<file path="src/rtl/io_pkg.sv">
// Shared definitions for the memory-mapped I/O peripherals: register addresses,
// pin positions and operator codes.
package io_pkg;

    localparam logic [3:0] ADDR_SW_LO = 4'd3;
    localparam logic [3:0] ADDR_SW_HI = 4'd4;
    localparam logic [3:0] ADDR_OP    = 4'd5;
    localparam logic [3:0] ADDR_EVT   = 4'd6;
    localparam logic [3:0] ADDR_CNT   = 4'd7;

    localparam int NUM_SW   = 10;
    localparam int NUM_BTN  = 3;
    localparam int NUM_PINS = NUM_SW + NUM_BTN;
    localparam int BTN_BASE = NUM_SW;
    localparam int BTN_0    = 0;
    localparam int BTN_1    = 1;
    localparam int BTN_2    = 2;

    typedef enum logic [1:0] {
        OP_0 = 2'b00,
        OP_1 = 2'b01,
        OP_2 = 2'b10
    } op_e;

    function automatic logic [1:0] popcount3(input logic [2:0] v);
        return {1'b0, v[0]} + {1'b0, v[1]} + {1'b0, v[2]};
    endfunction

endpackage

</file>
<file path="src/rtl/debounce_bit.sv">
// One input bit: two-flop synchronizer, debounce counter and stable flop.
// fall pulses during the cycle whose closing edge moves stable from 1 to 0.
module debounce_bit #(
    parameter int   DEBOUNCE_CYCLES = 16,
    parameter logic RESET_LEVEL     = 1'b0,
    parameter int   CNT_WIDTH       = (DEBOUNCE_CYCLES > 1) ? $clog2(DEBOUNCE_CYCLES) : 1
) (
    input  logic clock,
    input  logic reset,
    input  logic pin,
    output logic stable,
    output logic fall
);

    logic                 sync1_q, sync1_d;
    logic                 sync2_q, sync2_d;
    logic                 stable_q, stable_d;
    logic [CNT_WIDTH-1:0] cnt_q, cnt_d;

    always_comb begin
        sync1_d  = pin;
        sync2_d  = sync1_q;
        stable_d = stable_q;
        cnt_d    = '0;
        fall     = 1'b0;
        if (sync2_q != stable_q) begin
            if (cnt_q == CNT_WIDTH'(DEBOUNCE_CYCLES - 1)) begin
                stable_d = sync2_q;
                fall     = stable_q;
            end else begin
                cnt_d = cnt_q + CNT_WIDTH'(1);
            end
        end
    end

    always_ff @(posedge clock) begin
        if (reset) begin
            sync1_q  <= RESET_LEVEL;
            sync2_q  <= RESET_LEVEL;
            stable_q <= RESET_LEVEL;
            cnt_q    <= '0;
        end else begin
            sync1_q  <= sync1_d;
            sync2_q  <= sync2_d;
            stable_q <= stable_d;
            cnt_q    <= cnt_d;
        end
    end

    assign stable = stable_q;

endmodule

</file>
<file path="src/rtl/io_input_capture.sv">
// Debounced switch/button capture with sticky press events and a press counter,
// exposed through the shared I/O register window with a registered read port.
module io_input_capture
    import io_pkg::*;
#(
    parameter int DEBOUNCE_CYCLES = 16,
    parameter int CNT_WIDTH       = (DEBOUNCE_CYCLES > 1) ? $clog2(DEBOUNCE_CYCLES) : 1
) (
    input  logic        clock,
    input  logic        reset,
    input  logic [3:0]  addr,
    input  logic [31:0] data_in,
    input  logic        write_enable,
    input  logic [12:0] io_bus_in,
    output logic [31:0] data_out,
    output logic        event_pending
);

    logic [NUM_PINS-1:0] stable_w;
    logic [NUM_PINS-1:0] fall_w;

    generate
        for (genvar gi = 0; gi < NUM_PINS; gi++) begin : g_pin
            debounce_bit #(
                .DEBOUNCE_CYCLES (DEBOUNCE_CYCLES),
                .RESET_LEVEL     (gi >= BTN_BASE),
                .CNT_WIDTH       (CNT_WIDTH)
            ) u_db (
                .clock  (clock),
                .reset  (reset),
                .pin    (io_bus_in[gi]),
                .stable (stable_w[gi]),
                .fall   (fall_w[gi])
            );
        end
    endgenerate

    logic [2:0]  events_q, events_d;
    logic [15:0] press_count_q, press_count_d;
    op_e         operator_q, operator_d;
    logic [31:0] data_out_q, data_out_d;
    logic        pending_q, pending_d;

    logic [2:0]  btn_fall;
    logic [15:0] n_press;
    logic        wr_evt, wr_cnt;
    logic        unused_data_bits;

    assign unused_data_bits = ^data_in[31:3];

    always_comb begin
        btn_fall = fall_w[BTN_BASE +: NUM_BTN];
        n_press  = {14'b0, popcount3(btn_fall)};
        wr_evt   = write_enable && (addr == ADDR_EVT);
        wr_cnt   = write_enable && (addr == ADDR_CNT);

        // A press on the clearing edge survives both the W1C and the count clear.
        events_d      = (events_q & ~(wr_evt ? data_in[2:0] : 3'b000)) | btn_fall;
        press_count_d = wr_cnt ? n_press : press_count_q + n_press;

        operator_d = operator_q;
        if (btn_fall[BTN_0])      operator_d = OP_0;
        else if (btn_fall[BTN_1]) operator_d = OP_1;
        else if (btn_fall[BTN_2]) operator_d = OP_2;

        data_out_d = 32'h0;
        case (addr)
            ADDR_SW_LO: data_out_d = {27'b0, stable_w[4:0]};
            ADDR_SW_HI: data_out_d = {27'b0, stable_w[9:5]};
            ADDR_OP:    data_out_d = {30'b0, operator_q};
            ADDR_EVT:   data_out_d = {29'b0, events_q};
            ADDR_CNT:   data_out_d = {16'b0, press_count_q};
            default:    data_out_d = 32'h0;
        endcase

        pending_d = |events_q;
    end

    always_ff @(posedge clock) begin
        if (reset) begin
            events_q      <= 3'b000;
            press_count_q <= 16'h0000;
            operator_q    <= OP_0;
            data_out_q    <= 32'h0;
            pending_q     <= 1'b0;
        end else begin
            events_q      <= events_d;
            press_count_q <= press_count_d;
            operator_q    <= operator_d;
            data_out_q    <= data_out_d;
            pending_q     <= pending_d;
        end
    end

    assign data_out      = data_out_q;
    assign event_pending = pending_q;

endmodule

</file>
<file path="config.mk">
export PLATFORM = asap7
export DESIGN_NAME = io_input_capture
export DESIGN_NICKNAME = d
export VERILOG_FILES = /design/src/rtl/io_pkg.sv /design/src/rtl/debounce_bit.sv /design/src/rtl/io_input_capture.sv
export SDC_FILE = /design/constraint.sdc
export NUM_CORES = 1
export LEC_CHECK = 0
export ABC_AREA = 1
export BUFFER_PORTS_ARGS = -buffer_cell BUFx2_ASAP7_75t_R
export CAP_MARGIN = 25
export CELL_PAD_IN_SITES_DETAIL_PLACEMENT = 0
export CELL_PAD_IN_SITES_GLOBAL_PLACEMENT = 1
export CORE_UTILIZATION = 25
export CORNER = WC
export CTS_CLUSTER_DIAMETER = 25
export DETAILED_ROUTE_END_ITERATION = 16
export GPL_TIMING_DRIVEN = 0
export PLACE_DENSITY = 0.64
export SYNTH_ARGS = -nofsm -noshare
export SYNTH_HDL_FRONTEND = slang
export SYNTH_SLANG_ARGS = --single-unit
</file>
<file path="constraint.sdc">
# times in ps, capacitances in fF
create_clock -name clock -period 630 [get_ports clock]
set_input_delay 31.5 -clock clock [delete_from_list [all_inputs] [get_ports clock]]
set_output_delay 31.5 -clock clock [all_outputs]
set_load 2 [all_outputs]
</file>
==> metrics.yaml, run 1 <==
run_status:
  outcome: "finished, violations left"
  violations: "setup timing"
critical_path:
  cp.required_ps: 746
  cp_max_fo: 3
  r2r-end: "press_count_q[5]"
  cpPeakStageDelay_ps: 92
  path_common_cell: "NOR2x1"
  cp-end-kind: "register"
  worstSetupPathType: "reg2reg"
  arrival_ps: 757
  crit_path_start_kind: "register"
  timing.reg2reg.setup_slack_ps: -11
  ff2ff_path_depth: 14
  worstPathCellList: "NOR2x1 -> AND3x4 -> AND2x4 -> NAND2x2 -> INVx2 -> FAx1 -> NOR2x1 -> FAx1 -> NOR2x1 -> BUFx2 -> INVx2 -> OR3x1 -> AND2x2 -> OA21x2"
  cp_slowest_cell: "DFFHQNx1"
  reg2reg_from: "g_pin[11].u_db.cnt_q[0]"
min_path:
  holdPathStages: 5
  hp-class: "in2reg"
  hp-start: "addr[2]"
  min_to: "data_out[1]"
power_and_ir_drop:
  p_leak_uw: 1.27
  power_per_cell_area_nw_per_um2: 4560
  vdd_drop_max_v: 0.00149
grt:
  grt_pass1_vias: 4642
  grt_max_degree: 17
  overflow: 0
  grt_pass1_wl_mm: 2.10
  grt.total_usage_pct: 4.27
route:
  dr.pass1.iters: 4
  drcViolationCount: 0
  route.m4.wl_um: 71
  m2_length_um: 572
  dr_wl_m3_um: 569
  postRouteAntennaNets: 0
  vias: 4742
  vias_per_cell: 5.25
  drt_first_iter_violations: 89
  wl_mm: 1.26
  detail_route.wl_per_cell_um: 1.40
job:
  cap_violations: 0
die:
  pin_count: 85
  rows: 65
  start_util_pct: 25.3
  dieArea_um2: 390
  die_w_um: 19.7
  die_y_um: 19.7
  core_area_um2: 311
sta:
  worst_pin_slew_ps: 97.7
  relSlewSlack_pct: 69.5
  rsz0062_at_grt: "yes"
  post-route-period-util_pct: 102
  whs_ps: 5.54
  setup_viol: 10
  hold_viol_final: 0
  maxSlewViolCount: 0
  timing.fmax_mhz: 1560
  setup_slack_ps: -11.0
  finalClockSkew_ps: 7.56
  period_minus_slack_ps: 641
cells_and_area:
  area.sequential_um2: 37.6
  num_antenna_cells: 0
  fillers: 1443
  nets: 816
  multiInputGateArea_um2: 34.4
  fin_util_pct: 31.8
  final_cell_mix: "142 x BUFx2, 129 x DFFHQNx1, 116 x INVx1, 75 x NOR2x1, 34 x AND2x2"
  final_common_cell: "BUFx2"
  drive_above_1_share_pct: 35.7
  area_growth_pct: 25.6
yosys:
  avgSynthCellArea_um2: 0.129
  synth-seq-cells: 129
  ys_seq_area_share_pct: 47.8
  yosysUniqueCellTypes: 30
  syn_inst: 608
  synth_warnings: 1
  synth_area_um2: 78.7
clocking:
  clk_path_buf_depth: 2
  tritoncts: "done"
  clk_latency_ps: 124
  clk_pin_slew_ps: 22
  clock-sinks: 129
  cts-root-buf: "BUFx4"
  cts_max_level: 4
  cts_buffers: 17
place:
  globalplace.congestion: 0.528
  dp_hpwl_um: 930
  port_buffers: 39
-- cells by family after synthesis --
family                     count (synthesis)  synth area share (%)
DFF                                      129                  47.8
other                                      1                0.0556
AOI/OAI and AO/OA                        100                  13.9
xor gates and xnor gates                  19                  3.87
adders and majority gates                  2                 0.519
and+or+nand+nor                          210                  24.6
buffers and inverters                    147                  9.25
-- cell type report --
cell class              instances  share of cell area (%)
inverters                     122                    5.53
well taps                     130                    3.84
clock inverters                 2                   0.207
tie cells                      16                   0.708
multi-input cells             331                    34.8
repair buffers                120                    8.96
flip-flops and latches        129                    38.1
plain buffers                  25                    1.86
clock buffers                  28                    6.08
-- cells in the mapped netlist --
master    number  area, um2
BUFx3          1     0.0875
INVx1        118       5.16
OAI21x1       25       2.92
NOR3x1         1      0.160
AND2x2        35       3.06
DFFHQNx1     129       37.6
BUFx2         24       1.75
XNOR2x2        9       1.44
INVx3          1     0.0729
OA21x2        16       1.63
AOI22x1        6      0.875
INVx4          1     0.0875
INVx2          2      0.117
TIELOx1        1     0.0437
AND3x2         6      0.612
NAND3x1        5      0.802
AOI21x1       26       3.03
AO21x1        24       2.10
OA211x2        3      0.350
NAND2x2        4      0.583
OR2x2          3      0.262
OR4x1          1      0.102
AND3x1        31       2.71
NAND2x1       33       2.89
FAx1           2      0.408
XOR2x2        10       1.60
OR3x1         13       1.14
AND3x4         1      0.204
NOR2x1        75       6.56
NOR2x2         2      0.292
-- sequential cells by signal (all words and copies together), names as in the netlist --
name,cells
g_pin.u_db.cnt_q,52
data_out,16
press_count_q,16
g_pin.u_db.stable,13
g_pin.u_db.sync1_q,13
g_pin.u_db.sync2_q,13
events_q,3
operator_q,2
event_pending,1
-- stage by stage --
| step | TNS [ps] | setup slack (ps) | cells | area (um2) | total power [uW] |
|---|---|---|---|---|---|
| floorplan | -485 | -56.2 | 623 | 79.5 | 214 |
| global placement | -1025 | -103 | 792 | 86.1 | 219 |
| detailed placement | -1039 | -106 | 792 | 86.1 | 219 |
| CTS | -65.8 | -13.9 | 902 | 98.7 | 454 |
| global route | -453 | -45.4 | 903 | 98.8 | 462 |
| finish | -58.2 | -11.0 | 903 | 98.8 | 451 |
-- critical path: cells and delay by family, from the launching register on --
family,cells,cell delay [ps]
and+or+nand+nor,8,298
AOI/OAI and AO/OA,1,35
adders and majority gates,2,134
buffers and inverters,3,74
DFF,1,92
-- worst max-delay path by stage --
stage | start | end | slack [ps] | depth (start not counted)
after floorplan | g_pin[11].u_db.cnt_q[0] | press_count_q[12] | -56 | 13
after global placement | g_pin[11].u_db.cnt_q[0] | press_count_q[12] | -103 | 13
after detailed placement | g_pin[11].u_db.cnt_q[0] | press_count_q[12] | -106 | 13
after CTS | g_pin[11].u_db.cnt_q[0] | press_count_q[10] | -14 | 13
after global routing | g_pin[11].u_db.cnt_q[0] | press_count_q[10] | -45 | 13
final | g_pin[11].u_db.cnt_q[0] | press_count_q[5] | -11 | 14
-- layer usage --
metal	global-route usage (%)	share of wire, %	vias up
M3	7.73	45	113
M5	1.73	3.9	0
M4	1.73	5.6	48
M1	-	-	2139
M6	0	0	0
M2	9.79	45	2442
M7	0	0	-
-- repair_timing --
action	4_1_cts	5_1_grt
hold endpoints to repair	37	0
setup buffers	16	1
hold buffers	64	0
setup endpoints to repair	13	12
pin swaps	16	3
resized for setup	6	1
-- power by group --
part	switching [uW]	internal [uW]
clock	75.9	158
sequential	1.69	193
combinational	10.4	10.3
total	87.9	362
Note: power is estimated with default switching activity, not from simulation.
==> run 2, diff against run 1 <==
--- a/config.mk
+++ b/config.mk
@@ -15,7 +15,7 @@
 export CTS_CLUSTER_DIAMETER = 25
 export DETAILED_ROUTE_END_ITERATION = 16
 export GPL_TIMING_DRIVEN = 0
-export PLACE_DENSITY = 0.64
+export PLACE_DENSITY = 0.6
 export SYNTH_ARGS = -nofsm -noshare
 export SYNTH_HDL_FRONTEND = slang
 export SYNTH_SLANG_ARGS = --single-unit
==> run 2 against run 1 <==
Compared with the run above: the flow now finishes without violations; clock power decreased by 4%; sequential power is essentially flat; first-iteration DRC count up 26%; cell count rose by 0.78%; maximum frequency is 2.5% higher; largest cell class unchanged.
==> metrics.yaml, run 2 (synthesis results as in run 1) <==
sta:
  timing.fmax_mhz: 1600
  worst_pin_slew_ps: 97.9
  whs_ps: 10.3
  relSlewSlack_pct: 69.4
  hold_viol_final: 0
  post-route-period-util_pct: 99.3
  maxSlewViolCount: 0
  setup_viol: 0
  period_minus_slack_ps: 625
  rsz0062_at_grt: "yes"
  finalClockSkew_ps: 8.29
die:
  rows: 65
  pin_count: 85
  dieArea_um2: 390
  start_util_pct: 25.3
  die_w_um: 19.7
  core_area_um2: 311
  die_y_um: 19.7
clocking:
  clk_pin_slew_ps: 23
  cts_max_level: 4
  clock-sinks: 129
  clk_latency_ps: 125
  cts-root-buf: "BUFx4"
  tritoncts: "done"
  cts_buffers: 17
  clk_path_buf_depth: 2
cells_and_area:
  area_growth_pct: 25.9
  drive_above_1_share_pct: 36.4
  largest_reg_flops: 52
  fin_util_pct: 31.9
  num_antenna_cells: 0
  multiInputGateArea_um2: 34.4
  final_cell_mix: "146 x BUFx2, 129 x DFFHQNx1, 116 x INVx1, 74 x NOR2x1, 33 x AND2x2"
  area.sequential_um2: 37.6
  final_common_cell: "BUFx2"
  largest_register: "g_pin.u_db.cnt_q"
  design_area_um2: 99.0
  nets: 821
  fillers: 1426
place:
  place_area_um2: 86.1
  globalplace.congestion: 0.527
  dp_hpwl_um: 934
  port_buffers: 39
route:
  detail_route.wl_per_cell_um: 1.41
  wl_mm: 1.28
  vias: 4765
  dr.pass1.iters: 3
  drcViolationCount: 0
  postRouteAntennaNets: 0
  vias_per_cell: 5.24
  drt_first_iter_violations: 112
run_status:
  outcome: "complete, no violations"
min_path:
  hp-start: "addr[2]"
  hp-class: "in2reg"
grt:
  overflow: 0
  grt_pass1_vias: 4521
  grt_max_degree: 17
  grt_pass1_wl_mm: 2.08
  grt.total_usage_pct: 4.26
critical_path:
  arrival_ps: 725
  cp_max_fo: 3
  reg2reg_from: "g_pin[11].u_db.cnt_q[0]"
  worstSetupPathType: "reg2reg"
  crit_start: "g_pin[11].u_db.cnt_q[0]"
  cp-end-kind: "register"
  cp.required_ps: 729
  crit_path_start_kind: "register"
power_and_ir_drop:
  power_per_cell_area_nw_per_um2: 4470
  vdd_drop_max_v: 0.00172
  p_leak_uw: 1.27
job:
  cap_violations: 0
## run 2: through the flow
stage | worst slack [ps] | power, uW | TNS, ps | cells
after floorplan | -56.2 | 214 | -485 | 623
after global placement | -105 | 219 | -1045 | 792
after detailed placement | -112 | 219 | -1124 | 792
after CTS | 3.32 | 446 | 0 | 902
after global routing | -26.0 | 454 | -211 | 910
final | 4.59 | 442 | 0 | 910
## run 2: layout make-up
type | count | area share (%)
Inverter | 122 | 5.54
Buffer | 25 | 1.86
Tie cell | 16 | 0.707
Clock inverter | 7 | 0.648
Multi-Input combinational cell | 331 | 34.7
Timing Repair Buffer | 125 | 9.32
Tap cell | 130 | 3.83
Clock buffer | 25 | 5.39
Sequential cell | 129 | 38.0
## run 2: worst paths after layout
path | cells past startpoint | slack, ps | to
min | 5 | 10 | data_out[0]
max | 14 | 5 | press_count_q[12]
max reg2reg | 14 | 5 | press_count_q[12]
min reg2reg | 1 | 67 | g_pin[7].u_db.sync2_q
## run 2: worst max-delay path, stage by stage (launching register included)
cell      delay [ps]
DFFHQNx1          85
NOR2x1            29
AND3x4            44
AND2x4            31
NAND2x2           14
INVx2             15
FAx1              60
BUFx3             41
NOR2x2            17
FAx1              49
NOR2x1            55
NAND3x1           53
NOR3x2            41
XOR2x2            49
NOR2x1            16
## run 2: what timing repair did
item                                    4_1_cts  5_1_grt
hold endpoints to repair                     39        0
pin swaps                                    12       17
setup buffers                                15        8
hold buffers                                 63        0
resized for setup                             5        5
cloned                                        0        0
endpoints found under the setup margin       13       11
## run 2: routing by layer
metal / global-route usage [%] / wire, um
M6: 0 / 0
M4: 1.82 / 64
M2: 9.74 / 600
M7: 0 / 0
M5: 1.67 / 46
M3: 7.71 / 571
## run 2: where the power goes
| part | switching (uW) | internal (uW) | total [uW] |
|---|---|---|---|
| clock network | 81.2 | 144 | 225 |
| registers | 1.63 | 193 | 195 |
| logic | 10.5 | 10.4 | 21.7 |
| total | 93.3 | 348 | 442 |
==> run 3, diff against run 2 <==
--- a/config.mk
+++ b/config.mk
@@ -15,7 +15,7 @@
 export CTS_CLUSTER_DIAMETER = 25
 export DETAILED_ROUTE_END_ITERATION = 16
 export GPL_TIMING_DRIVEN = 0
-export PLACE_DENSITY = 0.6
+export PLACE_DENSITY = 0.58
 export SYNTH_ARGS = -nofsm -noshare
 export SYNTH_HDL_FRONTEND = slang
 export SYNTH_SLANG_ARGS = --single-unit
==> constraint.sdc (replaced) <==
# times in ps, capacitances in fF
create_clock -name clock -period 600 [get_ports clock]
set_input_delay 30 -clock clock [delete_from_list [all_inputs] [get_ports clock]]
set_output_delay 30 -clock clock [all_outputs]
set_load 2 [all_outputs]
==> run 3 against run 2 <==
Compared with the run above: setup slack got worse by 36 ps; die area unchanged; final area up 0.47%; the run now ends with setup timing unresolved; critical path depth unchanged; register-to-register slack worse by 36 ps.
==> metrics.yaml, run 3 (synthesis results as in run 1) <==
cells_and_area:
  area_growth_pct: 26.5
  final_cell_mix: "149 x BUFx2, 129 x DFFHQNx1, 116 x INVx1, 74 x NOR2x1, 34 x AND2x2"
  final_common_cell: "BUFx2"
  num_antenna_cells: 0
  nets: 825
  stdcell_count: 914
  fillers: 1489
  drive_above_1_share_pct: 37.0
  largest_reg_flops: 52
  largest_register: "g_pin.u_db.cnt_q"
  fin_util_pct: 32.0
power_and_ir_drop:
  p_leak_uw: 1.27
  power_uw: 451
  switching_share_pct: 22.6
  p_sw_uw: 102
  p_comb_share_pct: 5.1
  power.share.clock_pct: 49.6
  p_int_uw: 348
  power_per_cell_area_nw_per_um2: 4540
  vdd_drop_max_v: 0.00163
  seqPwrFrac_pct: 45.4
die:
  rows: 65
  die_w_um: 19.7
  pin_count: 85
  start_util_pct: 25.3
  die_y_um: 19.7
  dieArea_um2: 390
  core_area_um2: 311
route:
  vias_per_cell: 5.21
  m2_length_um: 594
  detail_route.wl_per_cell_um: 1.40
  route.m4.wl_um: 69
  wl_mm: 1.28
  dr_wl_m3_um: 563
  drt_first_iter_violations: 118
  postRouteAntennaNets: 0
  vias: 4764
  dr.pass1.iters: 3
  drcViolationCount: 0
sta:
  setup_viol: 13
  timing.fmax_mhz: 1580
  setup_slack_ps: -31.9
  rsz0062_at_grt: "yes"
  relSlewSlack_pct: 67.8
  worst_pin_slew_ps: 103
  finalClockSkew_ps: 9.65
  whs_ps: 5.35
  post-route-period-util_pct: 105
  maxSlewViolCount: 0
  period_minus_slack_ps: 632
  hold_viol_final: 0
min_path:
  hp-class: "in2reg"
  holdPathStages: 5
critical_path:
  arrival_ps: 732
  path_common_cell: "NOR2x1"
  ff2ff_path_depth: 14
  cp_max_fo: 4
  cp-end-kind: "register"
  cp_slowest_cell: "DFFHQNx1"
  crit_family: "simple AND/OR/NAND/NOR gates"
  path_buf_inv: 2
  cp.required_ps: 700
  worstPathCellList: "NOR2x1 -> AND3x4 -> AND2x4 -> NAND2x2 -> INVx2 -> FAx1 -> BUFx3 -> NOR2x2 -> FAx1 -> NOR2x1 -> NAND3x1 -> NOR3x2 -> XOR2x2 -> NOR2x1"
  worstSetupPathType: "reg2reg"
  cpPeakStageDelay_ps: 87
  crit_path_start_kind: "register"
  worstSetupPathDepth: 14
grt:
  overflow: 0
  grt_pass1_wl_mm: 2.10
  grt_pass1_vias: 4652
  grt.total_usage_pct: 4.31
  grt_max_degree: 17
clocking:
  cts_buffers: 17
  tritoncts: "done"
  cts_max_level: 4
  cts-root-buf: "BUFx4"
  clock-sinks: 129
  clk_pin_slew_ps: 24
  clk_latency_ps: 125
  clk_path_buf_depth: 2
run_status:
  outcome: "finished, violations left"
  violations: "setup timing"
place:
  placed_cells: 792
  port_buffers: 39
  globalplace.congestion: 0.513
  dp_hpwl_um: 921
job:
  cap_violations: 0
==> run 3: cell count changes in the layout (fill, tap and decap cells not counted) <==
cell          change
BUFx2             +3
INVx2             +1
BUFx4f            +1
AND2x2            +1
NAND3x2           +1
NAND2x2           +1
INVx6             +1
AND2x4            -1
NAND3x1           -1
CKINVDCx5p33      +2
NAND2x1           -1
BUFx10            -4
==> run 3: path summary, 6_finish.rpt <==
check | start | endpoint | slack, ps
max | g_pin[11].u_db.cnt_q[1] | press_count_q[12] | -32
max reg2reg | g_pin[11].u_db.cnt_q[1] | press_count_q[12] | -32
min | addr[2] | data_out[2] | 5
min reg2reg | g_pin[10].u_db.sync1_q | g_pin[10].u_db.sync2_q | 65
==> run 3: power by group through the flow <==
stage	clock network, uW	logic [uW]	registers [uW]
after global placement	0	18.0	212
after floorplan	0	13.7	211
after detailed placement	0	18.0	212
after CTS	228	23.1	205
after global routing	235	24.3	205
final	224	22.8	205
==> run 3: stage by stage <==
| stage | worst slack [ps] | setup TNS (ps) | instance area [um2] |
|---|---|---|---|
| after floorplan | -86.2 | -848 | 79.5 |
| after global placement | -134 | -1439 | 86.1 |
| after detailed placement | -136 | -1471 | 86.1 |
| after CTS | -28.7 | -190 | 98.9 |
| after global routing | -55.7 | -607 | 99.5 |
| final | -31.9 | -297 | 99.5 |
==> run 3: what timing repair did <==
action / CTS / global route
resized for setup: 6 / 4
endpoints found under the hold margin: 41 / 0
pin swaps: 18 / 12
setup buffers: 20 / 6
hold buffers: 64 / 0
setup endpoints to repair: 14 / 13
==> run 3: layout make-up <==
cell class / count / area [um2] / share of cell area (%)
plain buffers: 25 / 1.84 / 1.85
clock buffers: 21 / 4.56 / 4.59
clock inverters: 11 / 1.47 / 1.48
well taps: 130 / 3.79 / 3.81
flip-flops and latches: 129 / 37.6 / 37.8
inverters: 122 / 5.47 / 5.50
tie cells: 16 / 0.700 / 0.703
multi-input cells: 331 / 34.5 / 34.7
repair buffers: 129 / 9.52 / 9.57
==> run 3: tightest hold or removal path: stages <==
cell     delay (ps)
BUFx2            27
INVx1            13
AND2x2           39
AOI22x1          20
AOI21x1          18
==> run 3: metal layers <==
| layer | vias to the layer above | share of wire (%) | track usage, % |
|---|---|---|---|
| M1 | 2159 | - | - |
| M7 | - | 0 | 0 |
| M4 | 41 | 5.4 | 1.79 |
| M3 | 109 | 44 | 7.81 |
| M6 | 0 | 0 | 0 |
| M2 | 2455 | 47 | 9.76 |
| M5 | 0 | 3.9 | 1.86 |
